==> src/rtl/ahb_sram_ctrl_pkg.sv <==
// Shared AHB definitions for the SRAM controller: transfer encodings,
// default geometry, error-response state type and byte-lane decode.
package ahb_sram_ctrl_pkg;

   localparam int DEFAULT_DEPTH = 3072;
   localparam int DEFAULT_AW    = 12;

   typedef enum logic [1:0] {
      HTRANS_IDLE   = 2'b00,
      HTRANS_BUSY   = 2'b01,
      HTRANS_NONSEQ = 2'b10,
      HTRANS_SEQ    = 2'b11
   } htrans_t;

   typedef enum logic [2:0] {
      HSIZE_BYTE = 3'd0,
      HSIZE_HALF = 3'd1,
      HSIZE_WORD = 3'd2
   } hsize_t;

   // Two-cycle ERROR response sequencer.
   typedef enum logic [1:0] {
      ERR_IDLE,
      ERR_FIRST,
      ERR_SECOND
   } err_state_t;

   // Byte lanes touched by a transfer of the given size at the given offset.
   function automatic logic [3:0] byte_lanes(input logic [2:0] size, input logic [1:0] offset);
      case (size)
         HSIZE_BYTE: return 4'b0001 << offset;
         HSIZE_HALF: return 4'b0011 << {offset[1], 1'b0};
         default:    return 4'b1111;
      endcase
   endfunction

endpackage

==> src/rtl/ahb_sram_wbuf.sv <==
// One-entry write buffer: holds a write that lost the SRAM port to a read,
// and merges its lanes into read data that targets the same word.
module ahb_sram_wbuf
   import ahb_sram_ctrl_pkg::*;
#(
   parameter int AW = DEFAULT_AW
) (
   input  logic          clk,
   input  logic          rst_n,
   input  logic          load,
   input  logic          commit,
   input  logic [AW-1:0] load_addr,
   input  logic [3:0]    load_lanes,
   input  logic [31:0]   load_data,
   input  logic [AW-1:0] rd_addr,
   input  logic [31:0]   sram_rdata,
   output logic          valid,
   output logic [AW-1:0] addr,
   output logic [3:0]    lanes,
   output logic [31:0]   data,
   output logic [31:0]   rd_data
);

   logic hit;

   // Valid flag: set on load, cleared once the entry reaches the SRAM.
   always_ff @(posedge clk) begin
      // NOTE: sequential state uses non-blocking assignment so every flop samples pre-edge values.
      if (!rst_n)
         valid <= 1'b0;
      else if (load)
         valid <= 1'b1;
      else if (commit)
         valid <= 1'b0;
   end

   // Payload capture; only meaningful while valid is set.
   always_ff @(posedge clk) begin
      // NOTE: payload is deliberately not reset -- valid alone qualifies it, saving reset fan-out.
      if (load) begin
         addr  <= load_addr;
         lanes <= load_lanes;
         data  <= load_data;
      end
   end

   assign hit = valid && (addr == rd_addr);

   // Read merge: buffered lanes override stale SRAM bytes for the same word.
   always_comb begin
      // NOTE: assign a default first so no path leaves rd_data unassigned (no latch).
      rd_data = sram_rdata;
      for (int i = 0; i < 4; i++) begin
         if (hit && lanes[i])
            rd_data[8*i +: 8] = data[8*i +: 8];
      end
   end

endmodule

==> src/rtl/ahb_sram_ctrl.sv <==
// AHB-Lite slave in front of a single-port 32-bit SRAM. Reads and writes are
// zero-wait; a write whose data phase collides with a read is parked in a
// one-entry buffer and committed when the port is next idle.
module ahb_sram_ctrl
   import ahb_sram_ctrl_pkg::*;
#(
   parameter int DEPTH = DEFAULT_DEPTH,
   parameter int AW    = DEFAULT_AW
) (
   input  logic          HCLK,
   input  logic          HRESETn,
   input  logic          HSEL,
   input  logic [31:0]   HADDR,
   input  logic [1:0]    HTRANS,
   input  logic          HWRITE,
   input  logic [2:0]    HSIZE,
   input  logic [31:0]   HWDATA,
   input  logic          HREADY,
   output logic          HREADYOUT,
   output logic          HRESP,
   output logic [31:0]   HRDATA,
   input  logic [31:0]   SRAMRDATA,
   output logic [3:0]    SRAMWEN,
   output logic [31:0]   SRAMWDATA,
   output logic          SRAMCS0,
   output logic [AW-1:0] SRAMADDR
);

   localparam logic [AW:0] DEPTH_LIMIT = DEPTH[AW:0];

   logic [AW-1:0] word_addr;
   logic [3:0]    lanes;
   logic          accept, bad_xfer, err_xfer, rd_acc, wr_acc;
   logic          out_of_range, bad_size, misaligned;
   logic          wr_dp, rd_dp;
   logic [AW-1:0] dp_addr;
   logic [3:0]    dp_lanes;
   logic          buf_load, buf_commit, buf_valid;
   logic [AW-1:0] buf_addr;
   logic [3:0]    buf_lanes;
   logic [31:0]   buf_data;
   err_state_t    err_state;
   logic          hreadyout_q, hresp_q;
   logic          unused_ok;

   assign word_addr    = HADDR[AW+1:2];
   assign lanes        = byte_lanes(HSIZE, HADDR[1:0]);
   assign out_of_range = ({1'b0, word_addr} >= DEPTH_LIMIT);
   assign bad_size     = (HSIZE > HSIZE_WORD);
   assign misaligned   = ((HSIZE == HSIZE_HALF) && HADDR[0]) ||
                         ((HSIZE == HSIZE_WORD) && (HADDR[1:0] != 2'b00));
   assign bad_xfer     = out_of_range || bad_size || misaligned;
   assign accept       = HSEL && HREADY && HTRANS[1];
   assign err_xfer     = accept && bad_xfer;
   assign rd_acc       = accept && !bad_xfer && !HWRITE;
   assign wr_acc       = accept && !bad_xfer && HWRITE;
   assign unused_ok    = ^{HADDR[31:AW+2], HTRANS[0]};

   // Data-phase bookkeeping: which kind of transfer is completing and where.
   always_ff @(posedge HCLK) begin
      if (!HRESETn) begin
         wr_dp    <= 1'b0;
         rd_dp    <= 1'b0;
         dp_addr  <= '0;
         dp_lanes <= '0;
      end else begin
         wr_dp <= wr_acc;
         rd_dp <= rd_acc;
         if (accept) begin
            dp_addr  <= word_addr;
            dp_lanes <= lanes;
         end
      end
   end

   // SRAM port arbitration: read address phase, then write data phase, then buffer.
   always_comb begin
      SRAMCS0    = 1'b0;
      SRAMWEN    = 4'b0000;
      SRAMADDR   = word_addr;
      SRAMWDATA  = HWDATA;
      buf_load   = 1'b0;
      buf_commit = 1'b0;
      if (rd_acc) begin
         SRAMCS0  = 1'b1;
         buf_load = wr_dp;
      end else if (wr_dp) begin
         SRAMCS0  = 1'b1;
         SRAMWEN  = dp_lanes;
         SRAMADDR = dp_addr;
      end else if (buf_valid) begin
         SRAMCS0    = 1'b1;
         SRAMWEN    = buf_lanes;
         SRAMADDR   = buf_addr;
         SRAMWDATA  = buf_data;
         buf_commit = 1'b1;
      end
   end

   // Error response FSM with registered HREADYOUT/HRESP.
   always_ff @(posedge HCLK) begin
      if (!HRESETn) begin
         err_state   <= ERR_IDLE;
         hreadyout_q <= 1'b1;
         hresp_q     <= 1'b0;
      end else begin
         case (err_state)
            ERR_FIRST: begin
               err_state   <= ERR_SECOND;
               hreadyout_q <= 1'b1;
               hresp_q     <= 1'b1;
            end
            default: begin
               if (err_xfer) begin
                  err_state   <= ERR_FIRST;
                  hreadyout_q <= 1'b0;
                  hresp_q     <= 1'b1;
               end else begin
                  err_state   <= ERR_IDLE;
                  hreadyout_q <= 1'b1;
                  hresp_q     <= 1'b0;
               end
            end
         endcase
      end
   end

   assign HREADYOUT = hreadyout_q;
   assign HRESP     = hresp_q;

   ahb_sram_wbuf #(.AW(AW)) u_wbuf (
      .clk        (HCLK),
      .rst_n      (HRESETn),
      .load       (buf_load),
      .commit     (buf_commit),
      .load_addr  (dp_addr),
      .load_lanes (dp_lanes),
      .load_data  (HWDATA),
      .rd_addr    (dp_addr),
      .sram_rdata (SRAMRDATA),
      .valid      (buf_valid),
      .addr       (buf_addr),
      .lanes      (buf_lanes),
      .data       (buf_data),
      .rd_data    (HRDATA)
   );

endmodule

==> config.mk <==
export PLATFORM = ihp-sg13g2
export DESIGN_NAME = ahb_sram_ctrl
export DESIGN_NICKNAME = d
export VERILOG_FILES = /design/src/rtl/ahb_sram_ctrl_pkg.sv /design/src/rtl/ahb_sram_wbuf.sv /design/src/rtl/ahb_sram_ctrl.sv
export SDC_FILE = /design/constraint.sdc
export NUM_CORES = 1
export LEC_CHECK = 0
export BUFFER_PORTS_ARGS = -buffer_cell sg13g2_buf_2
export CORE_MARGIN = 17
export CORE_UTILIZATION = 30
export DETAILED_ROUTE_END_ITERATION = 7
export HOLD_SLACK_MARGIN = 0.05
export PLACE_DENSITY = 0.62
export SYNTH_ARGS = -nofsm -noshare
export SYNTH_HDL_FRONTEND = slang
export SYNTH_HIERARCHICAL = 1
export SYNTH_SLANG_ARGS = --single-unit
==> constraint.sdc <==
create_clock -name HCLK -period 1.5 [get_ports HCLK]
set_clock_uncertainty 0.15 [all_clocks]
set_input_delay 0.075 -clock HCLK [delete_from_list [all_inputs] [get_ports HCLK]]
set_output_delay 0.075 -clock HCLK [all_outputs]
set_load 0.01 [all_outputs]
## Yosys cells after proc, flatten, opt, wreduce, memory -nomap -nowiden

Index checks and enable logic that the tools add are counted.

| cells by class | value |
|---|---|
| order comparisons | 2 |
| eq/ne operators | 4 |
| shift-type cells | 2 |
| multiplexer cells | 27 |
| bitwise logic cells | 1 |
| reduce and logical (&&, ||, !) cells | 22 |

Operators by type and width:

| kind | count |
|---|---|
| 32-bit 2-to-1 mux | 3 |
| 12-bit 2-to-1 mux | 3 |
| 8-bit 2-to-1 mux | 4 |
| 1-bit logical AND | 13 |
| 12-bit == test | 1 |
| 12-bit >= comparator, second input constant | 1 |
| 1-bit 2-to-1 mux | 12 |
| 4-bit 2-to-1 mux | 3 |
| 4-bit one-hot mux with 2 select lines | 1 |
| 2-bit nonzero test | 2 |
| 1-bit by 2-bit left shift with 4-bit output, first input constant | 1 |
| 2-bit by 2-bit left shift with 4-bit output, first input constant | 1 |
| 3-bit by 1-bit == test with 1-bit output, second input constant | 1 |
| 3-bit by 2-bit == test with 1-bit output, second input constant | 1 |
| 3-bit by 2-bit > comparator with 1-bit output, second input constant | 1 |
| 3-bit zero test | 1 |
| 1-bit logical OR | 3 |
| 2-bit by 1-bit == test with 1-bit output, second input constant | 1 |
| 1-bit zero test | 2 |
| 2-bit 2-to-1 mux | 1 |
| 2-bit OR reduction | 1 |
| 1-bit NOT | 1 |

| word-level totals | value |
|---|---|
| flip-flop bits (word level) | 70 |
| bits of input ports | 106 |
| output and inout port bits | 83 |
| logic and storage cells | 69 |

## Depth between registers and ports, before layout

Gate-level depths: netlist of the first run.

| logic depth | value |
|---|---|
| depth after elaboration | 10 |
| gate-level depth with buffers | 10 |
| depth with buffers taken out | 7 |

## By module

The synthesis of the first run kept the hierarchy.

By module, submodules not included:

| module | times used | cells an instance | area each (um2) | sequential area each (um2) |
|---|---|---|---|---|
| ahb_sram_wbuf | 1 | 172 | 4291.0 | 2400.5 |
| ahb_sram_ctrl | 1 | 205 | 3073.0 | 1028.8 |

## Least setup slack after synthesis of the first run

No wires, ideal clock.

| timing | value |
|---|---|
| path kind | input to register |
| from | input HTRANS[1] |
| to | register u_wbuf.lanes[0] |
| data arrival time | 1128 ps |
| data required time | 1228 ps |
| setup slack | 100 ps |
| stages | 8 |
| path buffers | 4 |
| path through | and3_1 -> buf_4 -> nand2b_2 -> nor3_1 -> buf_1 -> buf_1 -> buf_2 -> mux2_1 |

| on the way | value |
|---|---|
| longest elaborated chain between the ends | 4 |

RTL lines:

| what | RTL line | RTL |
|---|---|---|
| start: declaration | ahb_sram_ctrl.sv:14 | `input logic [1:0] HTRANS,` |
| 1-bit logical AND | ahb_sram_ctrl.sv:53 | `assign accept = HSEL && HREADY && HTRANS[1];` |
| 1-bit logical AND (2 in series) | ahb_sram_ctrl.sv:55 | `assign rd_acc = accept && !bad_xfer && !HWRITE;` |
| 1-bit 2-to-1 mux | ahb_sram_ctrl.sv:84 | `if (rd_acc) begin` |
| named net buf_load | ahb_sram_ctrl.sv:38 | `logic buf_load, buf_commit, buf_valid;` |
| end signal: assignment | ahb_sram_wbuf.sv:42 | `lanes <= load_lanes;` |
| end: declaration | ahb_sram_wbuf.sv:19 | `output logic [3:0] lanes,` |

The timed path passes the listed nets, and every way through them passes these cells.
A chain may end at the register's enable or synchronous reset.

## Final worst setup path of the first run

| timing | value |
|---|---|
| from | register dp_addr[6] |
| to | output HRDATA[4] |

| on the way | value |
|---|---|
| longest elaborated chain between the ends | 4 |

RTL lines:

| what | RTL line | RTL |
|---|---|---|
| start: declaration | ahb_sram_ctrl.sv:36 | `logic [AW-1:0] dp_addr;` |
| start signal: assignment | ahb_sram_ctrl.sv:70 | `dp_addr <= word_addr;` |
| 12-bit == test | ahb_sram_wbuf.sv:47 | `assign hit = valid && (addr == rd_addr);` |
| 1-bit logical AND | ahb_sram_wbuf.sv:47 |  |
| 1-bit logical AND | ahb_sram_wbuf.sv:54 | `if (hit && lanes[i])` |
| 8-bit 2-to-1 mux | ahb_sram_wbuf.sv:54 |  |
| end: declaration | ahb_sram_ctrl.sv:21 | `output logic [31:0] HRDATA,` |

Every way passes these cells.

==> results of run 1 <==
[worst paths after layout]
check,startpoint,end,cells after the start
setup reg to reg,wr_dp,u_wbuf/addr[10],5
setup / recovery,dp_addr[6],HRDATA[4],8
hold / removal,HSEL,dp_lanes[1],5
hold reg to reg,u_wbuf/data[17],u_wbuf/data[17],1
[power groups by stage]
stage | registers [mW] | clock network (mW) | logic [mW]
floorplan | 2.58 | 0 | 0.151
global placement | 2.59 | 0 | 0.331
detailed placement | 2.59 | 0 | 0.334
CTS | 2.57 | 2.32 | 0.430
global route | 2.57 | 2.41 | 0.476
finish | 2.57 | 2.27 | 0.439
[through the flow]
| stage | total power [mW] | TNS, ps |
|---|---|---|
| 6_report | 5.27 | -5130 |
| 5_1_grt | 5.45 | -11100 |
| 4_1_cts | 5.31 | -7810 |
| 3_5_place_dp | 2.92 | -13.6 |
| 3_3_place_gp | 2.92 | 0 |
| 2_1_floorplan | 2.73 | 0 |
[Yosys cell counts]
cell type,instances
mux2_1,108
dfrbpq_1,70
o21ai_1,35
inv_1,22
nand2b_1,20
a22oi_1,18
and2_1,14
buf_1,13
nand2_1,13
nand3_1,8
nor2_1,8
a21oi_1,6
buf_4,5
nor2b_1,5
xnor2_1,5
mux2_2,4
buf_16,3
buf_2,3
buf_8,2
nor3_1,2
or2_1,2
tiehi,2
a21oi_2,1
a221oi_1,1
and3_1,1
and4_1,1
nand2b_2,1
nand4_1,1
nor4_2,1
or2_2,1
xor2_1,1
[cell type report]
class                   instances  area [sq um]
flip-flops and latches         70          3450
multi-input cells             257          3430
inverters                      22           120
clock inverters                10          54.4
fillers                      1349         12100
tie cells                      70           508
clock buffers                  17           749
repair buffers                279          3140
[routing by layer]
metal	track usage	wire length, microns	vias up
Metal5	0	0	-
Metal2	0.167	10100	1656
Metal1	-	-	1991
Metal3	0.0997	7650	43
Metal4	0.000489	182	0
[sequential cells by signal, indices dropped and copies added, names as in the netlist]
register and flops:
u_wbuf/data 32, dp_addr 12, u_wbuf/addr 12, dp_lanes 4, u_wbuf/lanes 4, err_state 2, HREADYOUT 1, HRESP 1
u_wbuf/valid 1, wr_dp 1
[critical path: cells and delay by family (launching register included)]
family	cells	cell delay, ps
xor gates and xnor gates	1	90
buffers and inverters	3	340
DFF	1	190
muxes	1	150
and+or+nand+nor	3	390
[logic make-up after synthesis]
logic type	share of synthesized area
AO/OA/AOI/OAI	0.0810
flip-flops	0.466
other	0.00197
AND/OR/NAND/NOR	0.0951
XOR/XNOR	0.0118
multiplexers	0.277
buffers and inverters	0.0675
[timing repair]
| item | in CTS | in global routing |
|---|---|---|
| hold buffers | 60 | 1 |
| hold endpoints to repair | 54 | 11 |
| setup buffers | 9 | 8 |
| resized for setup | 19 | 18 |
| endpoints found under the setup margin | 71 | 72 |
| pin swaps | 7 | 4 |
==> results.py, run 1 <==
metrics = {
    "status": {
        "status": "finished with violations",
        "violations": "max-fanout violations, negative setup slack",
    },
    "finish": {
        "final_core_util": 0.485,
        "mostFrequentLayoutCells": "182 x buf_2, 108 x mux2_1, 70 x tiehi",
        "nets": 823,
        "antenna_cells": 0,
        "stdcell_area_sq_mm": 0.0114,
        "drive_gt1_frac": 0.323,
        "final_common_cell": "buf_2",
        "area.growth.synth_to_final_pct": 55.4,
        "fin_cells": 725,
    },
    "power_and_ir_drop": {
        "p_sw_frac": 0.160,
        "seqPwrFrac": 0.487,
        "clkPwrFrac": 0.430,
        "p_leak_nw": 857,
        "p_int_mw": 4.43,
        "p_switching_uw": 842,
        "peakVddDrop_mv": 9.04,
        "power_frac_comb": 0.083,
        "power_density_mw_per_mm2": 461,
    },
    "critical_path": {
        "cp_slowest_stage_delay_ps": 190,
        "crit_arrival_ps": 1460,
        "rrSetupSlack_ps": 260,
        "crit_fanout": 8,
        "path_class": "reg -> out",
        "end_kind": "output pin",
        "startpoint_type": "flip-flop",
        "cp_slowest_cell": "dfrbpq_2",
        "crit_top_cell": "buf_2",
        "cp_cell_sequence": "xnor2_1 -> nand4_1 -> nor4_2 -> buf_2 -> nand3_1 -> buf_8 -> mux2_1 -> buf_2",
        "required_ps": 1270,
    },
    "global_routing": {
        "track_usage": 0.0648,
        "grt_max_degree": 17,
        "grt-ovfl-total": 0,
        "grt_pass1_wl_mm": 26.7,
        "antenna_found_initial": 0,
        "grt_pass1_vias": 3891,
    },
    "place": {
        "dp_cells": 621,
        "dp_hpwl_mm": 13.5,
        "dpl_cell_area_sq_mm": 0.00933,
        "pre_cts_ws_ps": -8.03,
        "gp_congestion": 0.517,
        "port_buffers": 169,
    },
    "sta": {
        "slew_headroom": 0.874,
        "hold_violations": 0,
        "tightest_slew_ps": 315,
        "rsz0062_at_grt": "true",
        "final-max-slew-violation-count": 0,
        "fmax_ghz": 0.592,
        "setup_violations": 33,
        "hold-worst-slack_ps": 92.2,
        "fanout_violations": 1,
        "finalCriticalPeriod_ps": 1690,
        "min_period_over_period": 1.13,
        "fin_ws_ps": -190,
    },
    "detailed_routing": {
        "vias_per_cell": 5.09,
        "first_pass_iters": 4,
        "drc": 0,
        "wl_per_cell_microns": 24.7,
        "drtIter0Drc": 182,
        "num_vias": 3690,
        "drt-total-wl_mm": 17.9,
        "detail-route-antenna-nets": 0,
    },
    "yosys": {
        "syn_area_per_cell_sq_um": 19.5,
        "seq_area_frac_synth": 0.466,
        "netlist_instances": 377,
        "ys_types": 31,
        "yosysTopAreaCell": "dfrbpq_1",
        "synth_top_area_frac": 0.466,
        "yosysWarnings": 4,
        "synthTopCellsByArea": "dfrbpq_1 47%, mux2_1 27%, o21ai_1 4.3%",
        "ys_ff_latch": 70,
        "netlist_area_sq_mm": 0.00736,
    },
    "clock_network": {
        "clk_pin_slew_worst_paths_ps": 30,
        "root_buffer": "buf_8",
        "clkLatencyLatePin_ps": 290,
        "cts_buffers": 17,
        "cts_max_path_buffers": 2,
        "h-tree-depth": 4,
        "clkSinkCount": 70,
        "cts_tree": "done",
    },
    "floorplan": {
        "taps": 0,
        "core-area_sq_mm": 0.0236,
        "ios": 189,
        "rows": 40,
        "die_area_sq_mm": 0.0364,
        "dieWidth_microns": 191,
        "initial_core_util": 0.312,
        "die_h_microns": 191,
    },
    "flow_run": {
        "maxCapViolations": 0,
    },
    "worst_hold_path": {
        "holdCritPathClass": "in -> reg",
    },
}
Note: power is estimated with default switching activity, not from simulation.
==> run 2: changes to the inputs <==
--- a/config.mk
+++ b/config.mk
@@ -13,5 +13,4 @@
 export PLACE_DENSITY = 0.62
 export SYNTH_ARGS = -nofsm -noshare
 export SYNTH_HDL_FRONTEND = slang
-export SYNTH_HIERARCHICAL = 1
 export SYNTH_SLANG_ARGS = --single-unit
==> run 2 against run 1 <==
The flow still finishes with violations (max-fanout violations, negative setup slack). Synthesized area barely moved. Sequential power barely moved. Critical path depth decreased by 1. Via count is 0.68% higher. Global-route usage barely moved. Non-clock buffer count rose by 4. Largest cell class is now multi-input gates. Routed wire length shrank 0.84%. Synthesized cell count fell by 0.80%.
==> results.py, run 2 <==
metrics = {
    "place": {
        "pre_cts_ws_ps": -106,
        "port_buffers": 169,
        "dp_hpwl_mm": 13.5,
        "dpl_cell_area_sq_mm": 0.00937,
        "dp_cells": 622,
        "gp_congestion": 0.513,
    },
    "detailed_routing": {
        "vias_per_cell": 5.12,
        "drtIter0Drc": 134,
        "num_vias": 3715,
        "routed-wl-metal4_microns": 169,
        "drt-total-wl_mm": 17.8,
        "wl_metal3_mm": 7.79,
        "metal2Wirelength_mm": 9.82,
        "first_pass_iters": 4,
        "wl_per_cell_microns": 24.5,
        "detail-route-antenna-nets": 0,
        "drc": 0,
    },
    "yosys": {
        "ys_top_cells_by_count": "112 x mux2_1, 70 x dfrbpq_1, 34 x o21ai_1",
        "synthTopCellsByArea": "dfrbpq_1 47%, mux2_1 28%, o21ai_1 4.2%",
        "synth_most_common_cell": "mux2_1",
        "yosysTopAreaCell": "dfrbpq_1",
        "syn_area_per_cell_sq_um": 19.7,
        "netlist_area_sq_mm": 0.00737,
        "ys_types": 27,
        "ys_ff_latch": 70,
        "yosysWarnings": 1,
        "synth_top_area_frac": 0.465,
        "seq_area_frac_synth": 0.465,
        "synth_top_flop_cell": "dfrbpq_1",
        "netlist_instances": 374,
    },
    "finish": {
        "multi_input_area_sq_mm": 0.00356,
        "mostFrequentLayoutCells": "179 x buf_2, 112 x mux2_1, 70 x tiehi",
        "top_register": "u_wbuf.data",
        "top_regs": "u_wbuf.data: 32 flops, dp_addr: 12 flops, u_wbuf.addr: 12 flops",
        "drive_gt1_frac": 0.332,
        "nFillCells": 1354,
        "seq_area_sq_mm": 0.00346,
        "nets": 824,
        "largest_register_ffs": 32,
        "final_core_util": 0.489,
        "antenna_cells": 0,
        "final_common_cell": "buf_2",
        "stdcell_area_sq_mm": 0.0115,
        "area.growth.synth_to_final_pct": 56.4,
        "fin_cells": 726,
    },
    "power_and_ir_drop": {
        "p_sw_frac": 0.161,
        "power_frac_comb": 0.083,
        "clkPwrFrac": 0.431,
        "p_leak_nw": 846,
        "power_density_mw_per_mm2": 457,
        "power_mw": 5.27,
        "peakVddDrop_mv": 4.65,
        "seqPwrFrac": 0.486,
        "p_switching_uw": 846,
        "p_int_mw": 4.42,
    },
    "floorplan": {
        "core-area_sq_mm": 0.0236,
        "die_h_microns": 191,
        "initial_core_util": 0.313,
        "dieWidth_microns": 191,
        "ios": 189,
        "die_area_sq_mm": 0.0364,
        "taps": 0,
        "rows": 40,
    },
    "global_routing": {
        "grt_pass1_wl_mm": 27.1,
        "grt_max_degree": 17,
        "antenna_found_initial": 0,
        "grt_pass1_vias": 4059,
        "track_usage": 0.0651,
        "grt-ovfl-total": 0,
    },
    "critical_path": {
        "required_ps": 1270,
        "crit_top_cell": "buf_2",
        "cp_slowest_stage_delay_ps": 190,
        "cp_slowest_cell": "dfrbpq_2",
        "worst-path-buf-inv": 3,
        "cp_cell_sequence": "xnor2_1 -> nand4_1 -> buf_2 -> nor4_2 -> buf_8 -> mux2_1 -> buf_2",
        "crit_family": "simple AND/OR/NAND/NOR gates",
        "path_class": "reg -> out",
        "crit_arrival_ps": 1470,
        "end_kind": "output pin",
        "startpoint_type": "flip-flop",
        "crit_fanout": 8,
    },
    "sta": {
        "finalCriticalPeriod_ps": 1700,
        "final-max-slew-violation-count": 0,
        "hold_violations": 0,
        "setup_violations": 32,
        "timing.setup.tns_ps": -5030,
        "min_period_over_period": 1.13,
        "rsz0062_at_grt": "true",
        "fin_ws_ps": -196,
        "hold-worst-slack_ps": 22.5,
        "fanout_violations": 1,
        "tightest_slew_ps": 201,
        "fmax_ghz": 0.590,
        "slew_headroom": 0.920,
    },
    "clock_network": {
        "clkSinkCount": 70,
        "clkLatencyLatePin_ps": 290,
        "cts_tree": "done",
        "root_buffer": "buf_8",
        "clk_pin_slew_worst_paths_ps": 30,
        "cts_max_path_buffers": 2,
        "h-tree-depth": 4,
        "cts_buffers": 17,
    },
    "flow_run": {
        "maxCapViolations": 0,
    },
    "status": {
        "violations": "max-fanout violations, negative setup slack",
        "status": "finished with violations",
    },
    "worst_hold_path": {
        "holdCritPathClass": "in -> reg",
    },
}
run 2: changes by cell type after synthesis, sizes merged, moves of 3 or more:
cell	before	now
nand2b	21	18
a21oi	7	11
nand2	13	18
a22oi	18	12
nor2	8	4
xnor2	5	12
nor4	1	4
nand3b	0	4
inv	22	13
run 2: routing by layer:
layer   track usage  up-vias  part of all wire
Metal5            0        -                 0
Metal4            0        0            0.0095
Metal3        0.103       48              0.44
Metal2        0.165     1667              0.55
Metal1            -     2000                 -
run 2: area by class of cell:
cell class / instances / area share
sequential: 70 / 0.300
timing repair buffer: 283 / 0.271
tie: 70 / 0.0441
multi-input combinational: 263 / 0.308
inverter: 13 / 0.00614
clock inverter: 10 / 0.00472
clock buffer: 17 / 0.0650
run 2: worst paths after layout:
path,cells after the start,startpoint,slack (ps),endpoint
max,7,dp_addr[3],-200,HRDATA[23]
min,5,HSIZE[2],20,dp_lanes[1]
max reg2reg,4,wr_dp,450,u_wbuf.addr[2]
min reg2reg,1,u_wbuf.addr[11],180,u_wbuf.addr[11]
run 2: cells by family (layout without fill, tap and decap cells):
family / Yosys count / in the layout / share of synthesized area
xor gates and xnor gates: 12 / 12 / 0.0236
and+or+nand+nor: 82 / 82 / 0.101
other: 1 / 70 / 0.000985
muxes: 112 / 112 / 0.276
DFF: 70 / 70 / 0.465
AOI/OAI and AO/OA: 57 / 57 / 0.0738
buffers and inverters: 40 / 323 / 0.0593
run 2: timing repair:
item,in CTS,in global routing
cloned,0,0
setup endpoints to repair,64,78
resized for setup,44,14
hold buffers,57,1
setup buffers,15,7
hold endpoints to repair,54,1
pin swaps,7,5
run 2: power by group through the flow:
stage	Combinational (mW)	Sequential, mW	Clock, mW
3_3_place_gp	0.330	2.58	0
2_1_floorplan	0.153	2.58	0
4_1_cts	0.435	2.56	2.34
5_1_grt	0.476	2.56	2.41
3_5_place_dp	0.334	2.58	0
6_report	0.438	2.56	2.27
run 2: worst min-delay path, delay by kind of cell:
kind / cells / cell delay, ps
buffers and inverters: 1 / 60
AO/OA/AOI/OAI: 2 / 180
AND/OR/NAND/NOR: 2 / 110
==> run 3: changes to the inputs <==
--- a/config.mk
+++ b/config.mk
@@ -5,12 +5,13 @@
 export SDC_FILE = /design/constraint.sdc
 export NUM_CORES = 1
 export LEC_CHECK = 0
+export ABC_AREA = 1
 export BUFFER_PORTS_ARGS = -buffer_cell sg13g2_buf_2
 export CORE_MARGIN = 17
 export CORE_UTILIZATION = 30
 export DETAILED_ROUTE_END_ITERATION = 7
 export HOLD_SLACK_MARGIN = 0.05
-export PLACE_DENSITY = 0.62
+export PLACE_DENSITY = 0.61
 export SYNTH_ARGS = -nofsm -noshare
 export SYNTH_HDL_FRONTEND = slang
 export SYNTH_SLANG_ARGS = --single-unit
==> run 3 against run 2 <==
The run still ends with max-fanout violations, negative setup slack unresolved. Maximum frequency rose by 1.9%. Largest cell class is now buffers. Critical path depth grew 2. Synthesized area increased by 9.9%. Sequential cell count stayed put. Via count is 35% higher. Clock-buffer cell count did not move. First-iteration DRC count rose by 66%. Sequential power fell by 5%. Global-route usage rose by 0.77 points. Sequential share of layout area shrank 3.7 points. Combinational power is 15% higher. Power shrank 0.72%.
==> results.py, run 3 <==
metrics = {
    "sta": {
        "fanout_violations": 1,
        "tightest_slew_ps": 205,
        "hold_violations": 0,
        "hold-worst-slack_ps": 54.9,
        "fin_ws_ps": -164,
        "min_period_over_period": 1.11,
        "fmax_ghz": 0.601,
        "setup_violations": 33,
        "finalCriticalPeriod_ps": 1660,
        "slew_headroom": 0.918,
        "rsz0062_at_grt": "true",
        "final-max-slew-violation-count": 0,
    },
    "finish": {
        "drive_gt1_frac": 0.352,
        "nets": 1096,
        "area.growth.synth_to_final_pct": 62.4,
        "antenna_cells": 0,
        "seq_area_sq_mm": 0.00346,
        "final_common_cell": "buf_2",
        "multi_input_area_sq_mm": 0.00383,
        "top_regs": "u_wbuf.data: 32 flops, dp_addr: 12 flops, u_wbuf.addr: 12 flops",
        "nFillCells": 1531,
        "top_register": "u_wbuf.data",
        "largest_register_ffs": 32,
        "mostFrequentLayoutCells": "176 x buf_2, 103 x o21ai_1, 96 x nand2_1",
    },
    "yosys": {
        "yosysWarnings": 1,
        "synth_most_common_cell": "nand2_1",
        "ys_ff_latch": 70,
        "seq_area_frac_synth": 0.423,
        "yosysTopAreaCell": "dfrbpq_1",
        "ys_types": 23,
        "syn_area_per_cell_sq_um": 13.7,
        "synthTopCellsByArea": "dfrbpq_1 42%, nand2_1 13%, o21ai_1 12%",
        "netlist_instances": 593,
        "ys_top_cells_by_count": "142 x nand2_1, 103 x o21ai_1, 70 x dfrbpq_1",
        "synth_top_area_frac": 0.423,
        "synth_top_flop_cell": "dfrbpq_1",
        "netlist_area_sq_mm": 0.00810,
    },
    "power_and_ir_drop": {
        "peakVddDrop_mv": 7.80,
        "power_density_mw_per_mm2": 398,
        "p_leak_nw": 909,
    },
    "flow_run": {
        "maxCapViolations": 0,
    },
    "place": {
        "dp_hpwl_mm": 16.1,
        "pre_cts_ws_ps": -117,
        "port_buffers": 169,
        "gp_congestion": 0.514,
    },
    "floorplan": {
        "ios": 189,
        "rows": 42,
        "die_h_microns": 198,
        "taps": 0,
        "core-area_sq_mm": 0.0260,
        "die_area_sq_mm": 0.0393,
        "initial_core_util": 0.312,
        "dieWidth_microns": 198,
    },
    "detailed_routing": {
        "first_pass_iters": 4,
        "drt-total-wl_mm": 22.0,
        "wl_per_cell_microns": 22.0,
        "drtIter0Drc": 223,
        "drc": 0,
        "num_vias": 5029,
        "detail-route-antenna-nets": 0,
        "vias_per_cell": 5.04,
    },
    "worst_hold_path": {
        "min_from": "HRESETn",
        "min_to": "err_state[1]",
        "holdPathStages": 4,
        "holdCritPathClass": "in -> reg",
    },
    "critical_path": {
        "required_ps": 1270,
        "end_kind": "output pin",
        "reg2reg_depth": 18,
        "rrSetupSlack_ps": -100,
        "path_class": "reg -> out",
        "crit_arrival_ps": 1440,
        "startpoint_type": "flip-flop",
        "r2r-start": "dp_addr[0]",
        "crit_fanout": 8,
        "r2r-end": "u_wbuf.addr[0]",
    },
    "global_routing": {
        "grt_max_degree": 17,
        "grt-ovfl-total": 0,
        "track_usage": 0.0728,
        "grt_pass1_vias": 5032,
        "antenna_found_initial": 0,
        "grt_pass1_wl_mm": 32.7,
    },
    "clock_network": {
        "cts_max_path_buffers": 2,
        "h-tree-depth": 4,
        "clkSinkCount": 70,
        "cts_tree": "done",
        "clk_pin_slew_worst_paths_ps": 30,
        "clkLatencyLatePin_ps": 290,
        "root_buffer": "buf_8",
        "cts_buffers": 17,
    },
    "status": {
        "status": "finished with violations",
        "violations": "max-fanout violations, negative setup slack",
    },
}
[run 3: logic make-up after synthesis]
logic type	after synthesis	synth area share
and+or+nand+nor	283	0.299
AOI/OAI and AO/OA	124	0.139
buffers and inverters	109	0.127
DFF	70	0.423
xor gates and xnor gates	6	0.0108
other	1	0.000896
[run 3: how the worst max path moves through the flow]
stage	start	end	slack, ps	cells after the start
global route	dp_addr[5]	HRDATA[25]	-290	9
global placement	HSIZE[1]	SRAMWDATA[14]	50	11
detailed placement	HSIZE[0]	SRAMWDATA[27]	-120	12
finish	dp_addr[9]	HRDATA[25]	-160	9
floorplan	dp_addr[10]	HRDATA[0]	410	8
CTS	u_wbuf.addr[8]	HRDATA[18]	-140	11
[run 3: critical path: stages, from the launching register on]
cell and delay [ps]:
dfrbpq_2 210, inv_1 50, nand2_1 40, nand4_1 140, nor2_2 100, buf_8 120
buf_1 140, nand4_1 160, nand2_1 90, buf_2 110
[run 3: per-stage QoR]
stage,TNS (ps),utilization,cells,power (mW),cell area [sq um]
finish,-4090,0.506,998,5.23,13200
floorplan,0,-,662,2.60,8600
global route,-8740,0.506,998,5.43,13200
global placement,0,0.398,861,2.80,10300
detailed placement,-621,0.398,863,2.80,10400
CTS,-4590,0.489,991,5.26,12700
[run 3: power breakdown]
| group | total (mW) | internal (mW) | switching, mW |
|---|---|---|---|
| sequential | 2.44 | 2.42 | 0.0181 |
| combinational | 0.503 | 0.280 | 0.223 |
| clock | 2.29 | 1.61 | 0.675 |
[run 3: cell type report]
type | count | share of cell area
tie | 70 | 0.0386
clock inverter | 10 | 0.00414
sequential | 70 | 0.263
timing repair buffer | 356 | 0.319
multi-input combinational | 413 | 0.291
inverter | 62 | 0.0272
clock buffer | 17 | 0.0570
[run 3: repair_timing]
item	4_1_cts	5_1_grt
hold endpoints to repair	52	0
resized for setup	51	66
endpoints found under the setup margin	63	62
hold buffers	67	0
setup buffers	34	11
pin swaps	20	15
[run 3: metal layers]
metal	track usage	wire, microns	vias up	share of wire
Metal1	-	-	2734	-
Metal2	0.182	12000	2188	0.54
Metal3	0.115	9350	105	0.43
Metal4	0.00101	653	2	0.030
Metal5	0	2	-	0.000091
